==> config.mk <==
export PLATFORM = asap7
export DESIGN_NAME = mem_ctrl
export DESIGN_NICKNAME = d
export VERILOG_FILES = /design/src/rtl/mem_ctrl.sv
export SDC_FILE = /design/constraint.sdc
export NUM_CORES = 1
export LEC_CHECK = 0
export BUFFER_PORTS_ARGS = -buffer_cell BUFx2_ASAP7_75t_R
export CAP_MARGIN = 20
export CORE_UTILIZATION = 51
export CORNER = TC
export DETAILED_ROUTE_END_ITERATION = 6
export PLACE_DENSITY_LB_ADDON = 0.08
export SLEW_MARGIN = 40
export SYNTH_ARGS = -nofsm -noshare
export SYNTH_HDL_FRONTEND = slang
export SYNTH_SLANG_ARGS = --single-unit
==> constraint.sdc <==
# times in ps, capacitances in fF
create_clock -name clk -period 455 [get_ports clk]
set_input_delay 22.75 -clock clk [delete_from_list [all_inputs] [get_ports clk]]
set_output_delay 22.75 -clock clk [all_outputs]
set_load 0.5 [all_outputs]
==> src/rtl/mem_ctrl.sv <==
// mem_ctrl: arbitrates one byte-wide synchronous RAM port between the
// instruction-fetch stage and the load/store stage. Each access is sequenced
// one byte per cycle and returned as a little-endian 32-bit word.
module mem_ctrl #(
    parameter int ADDR_W = 17
) (
    input  logic              clk,
    input  logic              rst,
    input  logic              if_req,
    input  logic [31:0]       if_addr,
    input  logic              if_flush,
    output logic [31:0]       if_data,
    output logic              if_done,
    input  logic              mem_req,
    input  logic              mem_we,
    input  logic [31:0]       mem_addr,
    input  logic [1:0]        mem_sel,
    input  logic [31:0]       mem_wdata,
    output logic [31:0]       mem_rdata,
    output logic              mem_done,
    output logic [ADDR_W-1:0] ram_addr,
    output logic              ram_we,
    output logic [7:0]        ram_wdata,
    input  logic [7:0]        ram_rdata
);

    localparam logic [1:0] IDLE = 2'd0;
    localparam logic [1:0] XFER = 2'd1;
    localparam logic [1:0] DONE = 2'd2;

    logic [1:0]        state;
    logic              owner_mem;   // 1 = access belongs to MEM, 0 = IF
    logic              is_write;
    logic [2:0]        count;       // bytes in this access: 1, 2 or 4
    logic [2:0]        k;           // current byte index
    logic [2:0]        k_next;
    logic [ADDR_W-1:0] base;
    logic [ADDR_W-1:0] next_addr;
    logic [31:0]       wbuf;
    logic [31:0]       rbuf;
    logic [31:0]       assembled;

    // Address bits above the RAM width are dropped; the RAM wraps silently.
    logic unused_addr_bits;
    assign unused_addr_bits = ^{if_addr[31:ADDR_W], mem_addr[31:ADDR_W]};

    function automatic logic [2:0] byte_count(input logic [1:0] sel);
        case (sel)
            2'd0:    return 3'd1;
            2'd1:    return 3'd2;
            default: return 3'd4;
        endcase
    endfunction

    function automatic logic [7:0] byte_lane(input logic [31:0] word, input logic [1:0] idx);
        case (idx)
            2'd0:    return word[7:0];
            2'd1:    return word[15:8];
            2'd2:    return word[23:16];
            default: return word[31:24];
        endcase
    endfunction

    assign k_next    = k + 3'd1;
    assign next_addr = base + ADDR_W'(k_next);

    // Merge the byte returned for the previous address into its lane.
    always_comb begin
        assembled = rbuf;
        case (k)
            3'd1:    assembled[7:0]   = ram_rdata;
            3'd2:    assembled[15:8]  = ram_rdata;
            3'd3:    assembled[23:16] = ram_rdata;
            3'd4:    assembled[31:24] = ram_rdata;
            default: ;
        endcase
    end

    // Arbitration, byte sequencing and registered outputs.
    always_ff @(posedge clk) begin
        if (!rst) begin
            state     <= IDLE;
            k         <= 3'd0;
            owner_mem <= 1'b0;
            is_write  <= 1'b0;
            count     <= 3'd0;
            base      <= '0;
            wbuf      <= '0;
            rbuf      <= '0;
            if_data   <= '0;
            mem_rdata <= '0;
            ram_addr  <= '0;
            ram_wdata <= '0;
            if_done   <= 1'b0;
            mem_done  <= 1'b0;
            ram_we    <= 1'b0;
        end else begin
            if_done  <= 1'b0;
            mem_done <= 1'b0;
            ram_we   <= 1'b0;
            case (state)
                IDLE: begin
                    // MEM holds the older instruction, so it always wins.
                    if (mem_req) begin
                        owner_mem <= 1'b1;
                        is_write  <= mem_we;
                        count     <= byte_count(mem_sel);
                        base      <= mem_addr[ADDR_W-1:0];
                        wbuf      <= mem_wdata;
                        rbuf      <= '0;
                        k         <= 3'd0;
                        state     <= XFER;
                        ram_addr  <= mem_addr[ADDR_W-1:0];
                        ram_we    <= mem_we;
                        ram_wdata <= mem_wdata[7:0];
                    end else if (if_req && !if_flush) begin
                        owner_mem <= 1'b0;
                        is_write  <= 1'b0;
                        count     <= 3'd4;
                        base      <= if_addr[ADDR_W-1:0];
                        rbuf      <= '0;
                        k         <= 3'd0;
                        state     <= XFER;
                        ram_addr  <= if_addr[ADDR_W-1:0];
                    end
                end
                XFER: begin
                    if (!owner_mem && if_flush) begin
                        // Abandon the fetch; if_data keeps its previous word.
                        state <= IDLE;
                        k     <= 3'd0;
                    end else if (is_write) begin
                        if (k_next < count) begin
                            k         <= k_next;
                            ram_we    <= 1'b1;
                            ram_addr  <= next_addr;
                            ram_wdata <= byte_lane(wbuf, k_next[1:0]);
                        end else begin
                            state    <= DONE;
                            k        <= 3'd0;
                            mem_done <= 1'b1;
                        end
                    end else begin
                        // Reads run one cycle behind the address stream.
                        if (k != 3'd0) begin
                            rbuf <= assembled;
                        end
                        if (k == count) begin
                            state <= DONE;
                            k     <= 3'd0;
                            if (owner_mem) begin
                                mem_rdata <= assembled;
                                mem_done  <= 1'b1;
                            end else begin
                                if_data <= assembled;
                                if_done <= 1'b1;
                            end
                        end else begin
                            k <= k_next;
                            if (k_next < count) begin
                                ram_addr <= next_addr;
                            end
                        end
                    end
                end
                DONE: begin
                    state <= IDLE;
                end
                default: begin
                    state <= IDLE;
                    k     <= 3'd0;
                end
            endcase
        end
    end

endmodule

==> asap7_excerpts/config.mk <==
# Some lines of asap7/config.mk
# A value set with ?= is a default, which the design's own settings replace.
export DONT_USE_CELLS          = *x1p*_ASAP7* *xp*_ASAP7*
export DONT_USE_CELLS          += SDF* ICG*
export PLACE_DENSITY ?= 0.60
export MIN_ROUTING_LAYER       ?= M2
export MIN_CLK_ROUTING_LAYER   ?= M4
export MAX_ROUTING_LAYER       ?= M7
==> asap7_excerpts/tech.lef <==
# Some lines of asap7/lef/asap7_tech_1x_201209.lef
LAYER M1
  TYPE ROUTING ;
  DIRECTION VERTICAL ;
  PITCH 0.036 ;
  WIDTH 0.018 ;
END M1
LAYER M2
  TYPE ROUTING ;
  DIRECTION HORIZONTAL ;
  WIDTH 0.018 ;
  PITCH 0.045 0.036 ;
END M2
LAYER M3
  TYPE ROUTING ;
  DIRECTION VERTICAL ;
  PITCH 0.036 ;
  WIDTH 0.018 ;
END M3
LAYER M4
  TYPE ROUTING ;
  DIRECTION HORIZONTAL ;
  PITCH 0.048 ;
  WIDTH 0.024 ;
END M4
LAYER M5
  TYPE ROUTING ;
  DIRECTION VERTICAL ;
  PITCH 0.048 ;
  WIDTH 0.024 ;
END M5
LAYER M6
  TYPE ROUTING ;
  DIRECTION HORIZONTAL ;
  PITCH 0.064 ;
  WIDTH 0.032 ;
END M6
LAYER M7
  TYPE ROUTING ;
  DIRECTION VERTICAL ;
  PITCH 0.064 ;
  WIDTH 0.032 ;
  TYPE ROUTING ;
  DIRECTION VERTICAL ;
END M7
# Some lines of asap7/lef/asap7sc7p5t_28_R_1x_220121a.lef
SITE asap7sc7p5t
  CLASS CORE ;
  SIZE 0.054 BY 0.270 ;
END asap7sc7p5t
==> asap7_excerpts/setRC.tcl <==
# Some lines of asap7/setRC.tcl
# kohm/um and fF/um, for estimates until the routed wires are extracted.
set_layer_rc -layer M2 -resistance 4.62311E-02 -capacitance 1.84542E-01
set_layer_rc -layer M3 -resistance 3.63251E-02 -capacitance 1.53955E-01
set_layer_rc -layer M4 -resistance 2.03083E-02 -capacitance 1.89434E-01
set_layer_rc -layer M5 -resistance 1.93005E-02 -capacitance 1.71593E-01
set_layer_rc -layer M6 -resistance 1.18619E-02 -capacitance 1.76146E-01
set_layer_rc -layer M7 -resistance 1.25311E-02 -capacitance 1.47030E-01
set_wire_rc -signal -resistance 3.23151E-02 -capacitance 1.73323E-01
set_wire_rc -clock -resistance 5.13971E-02 -capacitance 1.44549E-01
==> asap7_excerpts/cells.lib <==
/* Excerpt of the cell library that the flow read, with its values unchanged. It holds, for a
   selection of cell families, the type with the most instances after synthesis of run 1. Some cells
   of the worst setup path after synthesis of run 1 are included. Delay tables are given for some
   arcs of that path. Where several tables fit an arc's edges, the slowest sets its delay; tables
   that set no delay on this path are left out. Units and nominal conditions, the same in each file,
   are given once. Other cells, attributes and tables are omitted. */
/* asap7/lib/NLDM/asap7sc7p5t_INVBUF_RVT_TT_nldm_220122.lib.gz */
library (asap7sc7p5t_INVBUF_RVT_TT_nldm_211120) {
  delay_model : table_lookup;
  capacitive_load_unit (1,ff);
  leakage_power_unit : "1pW";
  time_unit : "1ps";
  voltage_unit : "1V";
  input_threshold_pct_fall : 50;
  input_threshold_pct_rise : 50;
  nom_temperature : 25;
  nom_voltage : 0.7;
  output_threshold_pct_fall : 50;
  output_threshold_pct_rise : 50;
  slew_lower_threshold_pct_fall : 10;
  slew_lower_threshold_pct_rise : 10;
  slew_upper_threshold_pct_fall : 90;
  slew_upper_threshold_pct_rise : 90;
  operating_conditions (PVT_0P7V_25C) {
    process : 1;
    temperature : 25;
    voltage : 0.7;
  }
  cell (INVx1_ASAP7_75t_R) {
    area : 0.04374;
    leakage_power () {
      value : 51.1588;
    }
    pin (Y) {
      direction : output;
      function : "!A";
    }
    pin (A) {
      direction : input;
      capacitance : 0.619928;
    }
  }
}
/* asap7/lib/NLDM/asap7sc7p5t_SEQ_RVT_TT_nldm_220123.lib */
library (asap7sc7p5t_SEQ_RVT_TT_nldm_220123) {
  cell (DFFHQNx1_ASAP7_75t_R) {
    area : 0.2916;
    leakage_power () {
      value : 229.737;
    }
    pin (QN) {
      direction : output;
      function : "IQN";
    }
    pin (CLK) {
      direction : input;
      capacitance : 0.474736;
    }
    pin (D) {
      direction : input;
      capacitance : 0.558822;
    }
    ff (IQN,IQNN) {
      clocked_on : "CLK";
      next_state : "!D";
    }
  }
}
/* asap7/lib/NLDM/asap7sc7p5t_SIMPLE_RVT_TT_nldm_211120.lib.gz */
library (asap7sc7p5t_SIMPLE_RVT_TT_nldm_211120) {
  lu_table_template (delay_template_7x7_x1) {
    variable_1 : input_net_transition;
    variable_2 : total_output_net_capacitance;
  }
  cell (FAx1_ASAP7_75t_R) {
    area : 0.20412;
    pin (CON) {
      direction : output;
      function : "(!A * !B) + (!A * !CI) + (!B * !CI)";
      timing () {
        related_pin : "CI";
        timing_sense : negative_unate;
        timing_type : combinational;
        when : "(!A * B)";
        cell_rise (delay_template_7x7_x1) {
          index_1 ("5, 10, 20, 40, 80, 160, 320");
          index_2 ("0.72, 1.44, 2.88, 5.76, 11.52, 23.04, 46.08");
          values ( \
            "18.5292, 24.3588, 35.7799, 58.4032, 103.493, 193.529, 373.62", \
            "20.0723, 25.8776, 37.3081, 60.1437, 105.255, 195.299, 375.353", \
            "23.0903, 28.9828, 40.3977, 63.193, 108.287, 198.24, 378.392", \
            "29.4827, 35.5839, 47.0042, 69.6555, 114.823, 204.723, 384.704", \
            "38.4409, 46.6601, 60.2238, 83.0802, 127.573, 217.715, 398.184", \
            "50.8361, 61.5532, 79.7082, 108.747, 155.583, 244.996, 424.536", \
            "67.4513, 81.5754, 105.874, 144.815, 205.82, 300.854, 479.231" \
          );
        }
      }
    }
    pin (SN) {
      direction : output;
      function : "(A * B * !CI) + (A * !B * CI) + (!A * B * CI) + (!A * !B * !CI)";
    }
    pin (A) {
      direction : input;
      capacitance : 1.82696;
    }
    pin (B) {
      direction : input;
      capacitance : 1.99671;
    }
    pin (CI) {
      direction : input;
      capacitance : 1.49446;
    }
  }
  cell (NAND2x1_ASAP7_75t_R) {
    area : 0.08748;
    leakage_power () {
      value : 91.2355;
    }
    pin (Y) {
      direction : output;
      function : "(!A) + (!B)";
    }
    pin (A) {
      direction : input;
      capacitance : 0.990183;
    }
    pin (B) {
      direction : input;
      capacitance : 0.990331;
    }
  }
  cell (XOR2x2_ASAP7_75t_R) {
    area : 0.16038;
    pin (Y) {
      direction : output;
      function : "(A * !B) + (!A * B)";
      timing () {
        related_pin : "B";
        timing_sense : negative_unate;
        timing_type : combinational;
        when : "A";
        cell_rise (delay_template_7x7_x1) {
          index_1 ("5, 10, 20, 40, 80, 160, 320");
          index_2 ("1.44, 2.88, 5.76, 11.52, 23.04, 46.08, 92.16");
          values ( \
            "32.5345, 36.3248, 42.84, 54.7157, 77.7193, 123.356, 214.509", \
            "34.2749, 38.0655, 44.5554, 56.4433, 79.4343, 125.095, 216.234", \
            "37.7394, 41.5295, 48.0387, 59.902, 82.9035, 128.555, 219.702", \
            "43.6157, 47.4716, 53.9766, 65.8144, 88.7999, 134.452, 225.6", \
            "52.0016, 55.7896, 62.2897, 74.1808, 97.1982, 142.854, 233.986", \
            "63.9462, 67.7605, 74.2719, 86.1931, 109.219, 154.952, 246.014", \
            "81.2097, 85.0174, 91.5746, 103.507, 126.559, 172.199, 263.328" \
          );
        }
      }
    }
    pin (A) {
      direction : input;
      capacitance : 0.920837;
    }
    pin (B) {
      direction : input;
      capacitance : 0.972031;
    }
  }
}
# [Cells and area after synthesis of run 1, for the excerpt's cell types]
[synth_cells_by_type] lib_cell="DFFHQNx1" n=183 total_area_um2=53.363
[synth_cells_by_type] lib_cell="INVx1" n=138 total_area_um2=6.036
[synth_cells_by_type] lib_cell="NAND2x1" n=137 total_area_um2=11.985
[synth_cells_by_type] lib_cell="XOR2x2" n=6 total_area_um2=0.962
[synth_cells_by_type] lib_cell="FAx1" n=2 total_area_um2=0.408
[synth_cells_by_type] lib_cell="other types (36)" n=579 total_area_um2=59.414
[synth_cells_by_type] lib_cell="all cells" n=1045 total_area_um2=132.168

# [Slew, load and delay along the worst setup path after synthesis of run 1]
# OpenSTA, ideal clock, no wires.
[synth_path_start] path_kind="reg2reg" launch_clock_arrival_ps=0.0
[synth_path_arcs] lib_cell="DFFHQNx1" pins="CLK->QN" edge_in_out="rise->rise" input_transition_ps=0.0 fanout=1 load_fF=1.20 arc_delay_ps=48.4
[synth_path_arcs] lib_cell="BUFx6f" pins="A->Y" edge_in_out="rise->rise" input_transition_ps=22.5 fanout=8 load_fF=6.98 arc_delay_ps=23.7
[synth_path_arcs] lib_cell="BUFx2" pins="A->Y" edge_in_out="rise->rise" input_transition_ps=14.8 fanout=10 load_fF=6.24 arc_delay_ps=30.8
[synth_path_arcs] lib_cell="AND2x2" pins="A->Y" edge_in_out="rise->rise" input_transition_ps=31.0 fanout=6 load_fF=3.15 arc_delay_ps=29.5
[synth_path_arcs] lib_cell="BUFx2" pins="A->Y" edge_in_out="rise->rise" input_transition_ps=19.4 fanout=10 load_fF=5.45 arc_delay_ps=30.7
[synth_path_arcs] lib_cell="OR2x2" pins="A->Y" edge_in_out="rise->rise" input_transition_ps=27.7 fanout=1 load_fF=2.00 arc_delay_ps=27.5
[synth_path_arcs] lib_cell="FAx1" pins="B->CON" edge_in_out="rise->fall" input_transition_ps=13.7 fanout=5 load_fF=3.67 arc_delay_ps=35.7
[synth_path_arcs] lib_cell="FAx1" pins="CI->CON" edge_in_out="fall->rise" input_transition_ps=58.4 fanout=2 load_fF=1.56 arc_delay_ps=41.7
[synth_path_arcs] lib_cell="INVx1" pins="A->Y" edge_in_out="rise->fall" input_transition_ps=56.6 fanout=4 load_fF=2.04 arc_delay_ps=23.6
[synth_path_arcs] lib_cell="OR5x1" pins="C->Y" edge_in_out="fall->fall" input_transition_ps=26.4 fanout=1 load_fF=0.96 arc_delay_ps=48.9
[synth_path_arcs] lib_cell="XOR2x2" pins="B->Y" edge_in_out="fall->rise" input_transition_ps=18.1 fanout=1 load_fF=0.53 arc_delay_ps=34.7
[synth_path_arcs] lib_cell="AND2x2" pins="B->Y" edge_in_out="rise->rise" input_transition_ps=9.1 fanout=1 load_fF=0.48 arc_delay_ps=18.3
[synth_path_arcs] lib_cell="AO221x1" pins="C->Y" edge_in_out="rise->rise" input_transition_ps=7.9 fanout=1 load_fF=0.39 arc_delay_ps=17.3
[synth_path_arcs] lib_cell="OA211x2" pins="B->Y" edge_in_out="rise->rise" input_transition_ps=11.0 fanout=1 load_fF=0.56 arc_delay_ps=25.9
[synth_path_end] t_arrival_ps=436.6 required_ps=434.9 path_slack_ps=-1.8

==> results of run 1 <==
## repair_timing
item | 4_1_cts | 5_1_grt
hold buffers | 113 | 20
hold endpoints to repair | 93 | 15
gates resized for setup | 0 | 0
## final timing paths
| check | from | endpoint | slack (ps) | cells past startpoint |
|---|---|---|---|---|
| worst min register to register | ram_addr[15]$_SDFFE_PN0P_ | ram_addr[15]$_SDFFE_PN0P_ | 67 | 2 |
| worst max register to register | k[0]$_SDFFE_PN0P_ | ram_addr[11]$_SDFFE_PN0P_ | 32 | 10 |
| worst min-delay path | mem_wdata[6] | wbuf[6]$_SDFFE_PN0P_ | 3 | 4 |
| worst max-delay path | k[0]$_SDFFE_PN0P_ | ram_addr[11]$_SDFFE_PN0P_ | 32 | 10 |
## registers in the layout, indices dropped and copies added (netlist names), 3 cells and up
register   count
ram_addr      17
count          3
ram_wdata      8
k              3
mem_rdata     32
rbuf          32
if_data       32
base          17
wbuf          32
## critical path, delay by kind of cell, from the launching register on
family,cells,cell delay [ps]
flops,1,66
buf+inv,2,62
xor+xnor,1,28
simple gates,3,99
fa+ha+maj,2,96
compound gates,2,64
## routing by layer
metal | up-vias | share of wire | track usage
M7 | - | 0 | 0
M6 | 0 | 0 | 0
M5 | 0 | 0.034 | 0.0259
M4 | 101 | 0.083 | 0.0279
M3 | 566 | 0.47 | 0.209
M2 | 5397 | 0.41 | 0.251
M1 | 4087 | - | -
## cells in the mapped netlist, drive strengths merged
library cell    n
AND3           34
OA21           25
AO32            4
AO221           8
NOR3            3
INV           142
OA31            1
OA211         135
AO22           36
OAI21           7
NOR2           29
OR3            18
XNOR2           6
NAND3           2
OA222           3
DFFHQN        183
OA22            2
BUF            78
AND2           74
AOI221          1
OA221           1
AOI211          3
OR5             4
AO21           69
OR2            12
AO211           1
NAND2         137
AO222           5
XOR2            6
OR4             9
FA              2
AND4            5
## cells in the final DEF, fill, tap and decap left out, types with 3 or more instances in the layout
| cell | instances |
|---|---|
| BUFx2 | 305 |
| DFFHQNx1 | 183 |
| INVx1 | 138 |
| NAND2x1 | 137 |
| OA211x2 | 135 |
| AND2x2 | 73 |
| AO21x1 | 68 |
| AO22x1 | 35 |
| AND3x1 | 34 |
| NOR2x1 | 29 |
| OA21x2 | 25 |
| BUFx3 | 18 |
| OR3x1 | 17 |
| BUFx10 | 16 |
| OR2x2 | 12 |
| OR4x1 | 9 |
| AO221x1 | 8 |
| OAI21x1 | 7 |
| XOR2x2 | 6 |
| AND4x1 | 5 |
| AO222x2 | 5 |
| BUFx6f | 5 |
| INVx2 | 4 |
| OR5x1 | 4 |
| AO32x1 | 4 |
| INVx5 | 4 |
| NOR3x1 | 3 |
| AOI211x1 | 3 |
| XNOR2x1 | 3 |
| XNOR2x2 | 3 |
| OA222x2 | 3 |
## final cells by class
class	count	area, µm²
clock buffer	20	4.36
multi-input combinational	642	66.4
sequential	183	53.4
fill	1433	94.3
timing repair buffer	330	25.1
clock inverter	11	2.22
tap	118	3.44
inverter	142	6.27
## power breakdown
part | internal, mW | total [mW] | leakage (nW) | switching [mW]
Sequential | 0.524 | 0.551 | 40.7 | 0.0263
Combinational | 0.129 | 0.236 | 103 | 0.107
Clock | 0.222 | 0.431 | 8.55 | 0.209
## kinds of logic (layout without fill, tap and decap cells)
logic type      count (synthesis)  in the layout  synth area share
compound gates                301            301             0.262
xor+xnor                       12             12            0.0149
fa+ha+maj                       2              2           0.00309
buf+inv                       220            503            0.0940
flops                         183            183             0.404
simple gates                  327            327             0.222
## through the flow
stage / worst slack [ps] / total power, mW / std cells / util / instance area, µm²
after global placement: 42.1 / 0.780 / 1280 / 0.565 / 144
after floorplan: 1.05 / 0.732 / 1045 / - / 132
after CTS: 31.7 / 1.22 / 1426 / 0.625 / 160
final: 32.1 / 1.22 / 1446 / 0.631 / 161
after global routing: 16.5 / 1.25 / 1446 / 0.631 / 161
after detailed placement: 38.7 / 0.782 / 1282 / 0.567 / 145
==> flow_summary_export.csv, run 1 <==
group,metric,value,unit
run_status,outcome,"completed",
synthesis,synth.top_cells.by_area,"DFFHQNx1 (40%), OA211x2 (12%), NAND2x1 (9.1%), AND2x2 (4.8%), INVx1 (4.6%)",
timing,worstMarginPinSlew,152,ps
timing,setup_viol,0,
global_route,grt_max_degree,65,
timing,whs,2.84,ps
placement,numPortBuffers,173,
detailed_routing,wl_m4,238,µm
clock_network,clockRootBuffer,"BUFx4",
global_route,track_usage,0.105,
timing,fin_crit_sh,0.929,
synthesis,synth-seq-cells,183,
timing,slew_violations,0,
floorplanning,die_h,18.1,µm
clock_network,cts_tree,"done",
clock_network,cts_setup_buffers,0,
synthesis,ys_seq_area_frac,0.404,
worst_setup_path,slowest_delay,66,ps
final_layout,nNetsFinal,1430,
timing,rsz0062_at_grt,"no",
min_path,min_path_type,"input port to flop",
timing,period_needed,423,ps
synthesis,yosys_warnings,1,
synthesis,syn_nets,1159,
detailed_routing,antenna_left,0,
detailed_routing,vias,10200,
clock_network,clk_latency,88,ps
timing,fmax,2.36,GHz
timing,fin_tns_setup,0,ps
final_layout,drive_gt1_frac,0.479,
placement,post-dp-hpwl,1.91,mm
detailed_routing,via_per_inst,7.02,
global_route,grt_overflow,0,
detailed_routing,wl_m3,1.36,mm
clock_network,cts.clk_slew.worst_paths,19,ps
pwr,leakage,152,nW
worst_setup_path,critPathLaunchType,"flop",
worst_setup_path,crit_arrival,504,ps
detailed_routing,drc,0,
timing,slew-limit-headroom,0.524,
detailed_routing,finalWirelength,2.87,mm
pwr,vdd_drop_max,0.00310,V
clock_network,cts.sinks,183,
pwr,p_per_area,7550,nW/µm²
final_layout,area_growth_syn_to_layout,21.9,%
timing,report.final.hold_viol_count,0,
placement,gp_congestion,0.550,
floorplanning,start_util,0.517,
global_route,grt_pass1_vias,9359,
synthesis,syn-cell-area,132,µm²
floorplanning,num_rows,59,
job,max_cap_viol_count,0,
detailed_routing,drtPass1Iterations,4,
clock_network,htree_levels,4,
synthesis,synth_top_area_frac,0.404,
detailed_routing,m2_length,1.18,mm
floorplanning,dieArea,328,µm²
clock_network,numCtsBuffers,17,
synthesis,synth_cell_types,41,
worst_setup_path,crit_path_max_fanout,7,
floorplanning,num_io_pins,204,
synthesis,yosysTopAreaCell,"DFFHQNx1",
worst_setup_path,crit_path_top_delay_cell,"DFFHQNx1",
worst_setup_path,endpoint_kind,"flop",
global_route,grt_pass1_wl,4.52,mm
clock_network,cts_buffer_depth,2,
synthesis,netlist_instances,1045,
worst_setup_path,path_cells,"BUFx3 -> AND2x2 -> FAx1 -> FAx1 -> INVx1 -> OR5x1 -> XOR2x2 -> AND2x2 -> AO221x1 -> OA211x2",
detailed_routing,routedWlPerCell,1.99,µm
worst_setup_path,critPathKind,"flop to flop",
worst_setup_path,worstPathRequired,536,ps
floorplanning,core,255,µm²
floorplanning,fp.dieW,18.1,µm
detailed_routing,drt_iter0_drc,289,
final_layout,n_antenna_cell,0,
timing,skew,6.79,ps
synthesis,syn_area_per_cell,0.126,µm²
No activity file was read; power rests on OpenSTA's default activity.
==> inputs of run 2 (changes only) <==
RECOVER_POWER = 100   (was unset)
==> flow_summary_export.csv, run 2 (synthesized netlist as in run 1, its figures left out) <==
group,metric,value,unit
worst_setup_path,crit_arrival,510,ps
timing,fmax,2.33,GHz
placement,dp_cells,1282,
clock_network,cts_buffer_depth,2,
detailed_routing,drtPass1Iterations,4,
final_layout,area_growth_syn_to_layout,21.7,%
timing,rsz0062_at_grt,"no",
timing,slew_violations,0,
timing,setup_viol,0,
job,max_cap_viol_count,0,
placement,numPortBuffers,173,
timing,period_needed,429,ps
timing,report.final.hold_viol_count,0,
pwr,fin_total_pwr,1.22,mW
timing,skew,6.57,ps
global_route,track_usage,0.105,
clock_network,cts.sinks,183,
worst_setup_path,critPathLaunchType,"flop",
run_status,outcome,"completed",
floorplanning,num_io_pins,204,
detailed_routing,routedWlPerCell,1.98,µm
worst_setup_path,crit_path_max_fanout,7,
final_layout,drive_gt1_frac,0.478,
detailed_routing,wl_m3,1.36,mm
timing,slew-limit-headroom,0.0571,
pwr,p_per_area,7560,nW/µm²
clock_network,clockRootBuffer,"BUFx4",
floorplanning,num_rows,59,
detailed_routing,antenna_left,0,
floorplanning,fp.dieW,18.1,µm
final_layout,n_antenna_cell,0,
clock_network,clk_latency,87,ps
pwr,vdd_drop_max,0.00309,V
floorplanning,dieArea,328,µm²
clock_network,htree_levels,4,
pwr,leakage,151,nW
final_layout,fin_cells,1446,
final_layout,mostFrequentLayoutCells,"BUFx2 (313), DFFHQNx1 (183), INVx1 (139), NAND2x1 (137), OA211x2 (135)",
placement,post-dp-hpwl,1.91,mm
detailed_routing,wl_m4,241,µm
floorplanning,start_util,0.517,
clock_network,hold_buffers,113,
clock_network,numCtsBuffers,17,
placement,gp_congestion,0.550,
floorplanning,die_h,18.1,µm
final_layout,layout_commonest_cell,"BUFx2",
timing,fin_crit_sh,0.943,
global_route,grt_overflow,0,
worst_setup_path,endpoint_kind,"flop",
global_route,grt_max_degree,65,
clock_network,post_cts_resize_count,0,
worst_setup_path,critPathKind,"flop to flop",
global_route,grt_pass1_wl,4.52,mm
detailed_routing,finalWirelength,2.87,mm
timing,worstMarginPinSlew,302,ps
detailed_routing,vias,10100,
final_layout,nNetsFinal,1430,
clock_network,cts_setup_buffers,0,
final_layout,final_core_util,0.630,
detailed_routing,m2_length,1.17,mm
clock_network,cts_tree,"done",
detailed_routing,via_per_inst,6.99,
detailed_routing,drc,0,
floorplanning,core,255,µm²
timing,fin_tns_setup,0,ps
min_path,min_path_type,"input port to flop",
detailed_routing,drt_iter0_drc,279,
global_route,grt_pass1_vias,9359,
clock_network,cts.clk_slew.worst_paths,19,ps
worst_setup_path,worstPathRequired,536,ps
==> run 2: cell types whose count changed in the layout (fill, tap and decap cells not counted) <==
cell    previous run  this run
BUFx2            305       313
INVx1            138       139
BUFx3             18        12
INVx2              4         3
BUFx6f             5         3
==> run 2: final cells by class <==
| type | count | area [µm²] |
|---|---|---|
| sequential | 183 | 53.4 |
| clock inverter | 11 | 2.22 |
| fill | 1434 | 94.6 |
| tap | 118 | 3.44 |
| inverter | 142 | 6.25 |
| timing repair buffer | 330 | 24.9 |
| multi-input combinational | 642 | 66.4 |
| clock buffer | 20 | 4.36 |
==> run 2: worst max-delay path: stages, from the launching register on <==
cell	delay [ps]
DFFHQNx1	65
BUFx2	37
AND2x2	31
FAx1	44
FAx1	52
INVx1	30
OR5x1	52
XOR2x2	28
AND2x2	19
AO221x1	29
OA211x2	35
==> run 2: worst paths after layout <==
path	from	to	slack, ps	depth (start not counted)
min reg2reg	ram_addr[8]$_SDFFE_PN0P_	ram_addr[8]$_SDFFE_PN0P_	68	2
max reg2reg	k[0]$_SDFFE_PN0P_	ram_addr[11]$_SDFFE_PN0P_	26	10
max	k[0]$_SDFFE_PN0P_	ram_addr[11]$_SDFFE_PN0P_	26	10
min	mem_wdata[6]	wbuf[6]$_SDFFE_PN0P_	3	4
==> run 2: report_power, final <==
group	switching [mW]	internal, mW	total (mW)
Combinational	0.107	0.129	0.236
Clock	0.208	0.222	0.430
Sequential	0.0263	0.524	0.551
==> run 2: stage by stage <==
step                      cell area [µm²]  setup slack [ps]  hold slack [ps]
final                                 161              25.8             3.41
after global routing                  161              9.21            0.295
after CTS                             160              31.7           0.0452
after detailed placement              145              38.7             57.8
after global placement                144              42.1             57.6
after floorplan                       132              1.05             36.8
==> run 2: metal layers <==
metal / track usage / up-vias / share of wire
M2: 0.251 / 5370 / 0.41
M1: - / 4087 / -
M5: 0.0259 / 0 / 0.034
M4: 0.0279 / 101 / 0.084
M7: 0 / - / 0
M6: 0 / 0 / 0
M3: 0.209 / 551 / 0.47
==> inputs of run 3 (changes only) <==
CORE_ASPECT_RATIO = 1.5   (was unset)
==> flow_summary_export.csv, run 3 (synthesized netlist as in run 1, its figures left out) <==
group,metric,value,unit
floorplanning,fp.dieW,15.1,µm
pwr,vdd_drop_max,0.00304,V
timing,fmax,2.32,GHz
timing,slew-limit-headroom,0.132,
global_route,grt_pass1_wl,4.57,mm
final_layout,layout_commonest_cell,"BUFx2",
floorplanning,dieArea,329,µm²
global_route,use_m4,0.0315,
timing,fin_tns_setup,0,ps
timing,report.final.hold_viol_count,0,
detailed_routing,drc,0,
timing,worstMarginPinSlew,278,ps
timing,fin_crit_sh,0.945,
clock_network,numCtsBuffers,17,
detailed_routing,drt_iter0_drc,298,
clock_network,clockRootBuffer,"BUFx4",
final_layout,mostFrequentLayoutCells,"BUFx2 (306), DFFHQNx1 (183), INVx1 (139), NAND2x1 (137), OA211x2 (135)",
run_status,outcome,"completed",
global_route,grtUsagem3,0.225,
final_layout,final_area,161,µm²
detailed_routing,finalWirelength,2.90,mm
worst_setup_path,path_cells,"BUFx2 -> INVx1 -> AO22x1 -> AO22x1 -> OR3x2 -> NAND2x1 -> OA211x2",
timing,setup_viol,0,
timing,whs,4.10,ps
final_layout,area_growth_syn_to_layout,21.5,%
floorplanning,num_rows,72,
global_route,top_usage_layer,"M2",
placement,post_dp_cell_area,145,µm²
worst_setup_path,crit_path_max_fanout,25,
worst_setup_path,worstPathRequired,526,ps
final_layout,drive_gt1_frac,0.473,
detailed_routing,vias,10000,
global_route,track_usage,0.106,
floorplanning,num_io_pins,204,
timing,rsz0062_at_grt,"no",
worst_setup_path,slowest_delay,63,ps
placement,dp_cells,1301,
pwr,leakage,151,nW
floorplanning,core,254,µm²
placement,post-dp-hpwl,1.94,mm
placement,numPortBuffers,173,
clock_network,cts_tree,"done",
final_layout,nNetsFinal,1419,
placement,gp_congestion,0.548,
clock_network,clk_latency,87,ps
timing,skew,6.97,ps
worst_setup_path,crit_path_top_delay_cell,"BUFx2",
min_path,min_path_type,"input port to flop",
final_layout,fin_cells,1461,
clock_network,cts.clk_slew.worst_paths,17,ps
global_route,grt_overflow,0,
placement,post-place-ws,33.4,ps
global_route,grt_util_m2,0.226,
global_route,grt_max_degree,92,
worst_setup_path,endpoint_kind,"flop",
pwr,p_per_area,7700,nW/µm²
floorplanning,start_util,0.520,
detailed_routing,routedWlPerCell,1.99,µm
clock_network,cts_buffer_depth,2,
clock_network,htree_levels,4,
job,max_cap_viol_count,0,
timing,slew_violations,0,
final_layout,n_antenna_cell,0,
final_layout,final_core_util,0.632,
final_layout,fillers,1412,
timing,finalWorstSetupSlack,24.9,ps
worst_setup_path,critPathKind,"flop to flop",
detailed_routing,via_per_inst,6.85,
pwr,fin_total_pwr,1.24,mW
worst_setup_path,critPathLaunchType,"flop",
worst_setup_path,critPathMostFrequentCell,"AO22x1",
clock_network,cts.sinks,183,
global_route,grt_pass1_vias,9298,
detailed_routing,drtPass1Iterations,4,
worst_setup_path,crit_arrival,501,ps
timing,period_needed,430,ps
floorplanning,die_h,21.7,µm
detailed_routing,antenna_left,0,
## run 3: power breakdown
group	leakage (nW)	total (mW)	internal (mW)	switching, mW
registers	40.7	0.552	0.526	0.0264
logic	101	0.235	0.128	0.107
clock network	9.16	0.449	0.268	0.180
total	151	1.24	0.922	0.314
## run 3: what timing repair did
action / CTS / global route
endpoints found under the setup margin: 0 / 0
setup buffers: 0 / 0
hold buffers: 112 / 15
gates resized for setup: 0 / 0
endpoints found under the hold margin: 94 / 31
## run 3: final timing paths
check / startpoint / end / slack [ps] / cells past startpoint
hold / removal: mem_wdata[13] / wbuf[13]$_SDFFE_PN0P_ / 4 / 4
hold reg to reg: ram_addr[8]$_SDFFE_PN0P_ / ram_addr[8]$_SDFFE_PN0P_ / 68 / 2
setup reg to reg: k[2]$_SDFFE_PN0P_ / ram_addr[2]$_SDFFE_PN0P_ / 25 / 7
setup / recovery: k[2]$_SDFFE_PN0P_ / ram_addr[2]$_SDFFE_PN0P_ / 25 / 7
## run 3: worst max-delay path: cells and delay by family, from the launching register on
| kind | cells | cell delay, ps |
|---|---|---|
| simple gates | 2 | 121 |
| compound gates | 3 | 120 |
| buf+inv | 2 | 102 |
| flops | 1 | 63 |
## run 3: area by class of cell
cell class / instances / area [µm²] / share of cell area
clock buffers: 26 / 5.70 / 0.0355
clock inverters: 5 / 0.671 / 0.00418
inverters: 142 / 6.25 / 0.0389
multi-input cells: 642 / 66.4 / 0.413
flip-flops and latches: 183 / 53.4 / 0.332
well taps: 144 / 4.20 / 0.0261
repair buffers: 319 / 24.1 / 0.150
## run 3: per-layer routing
metal,routed length (µm),share of wire
M2,1080,0.37
M3,1490,0.51
M4,243,0.084
M5,93,0.032
M6,0,0
M7,0,0
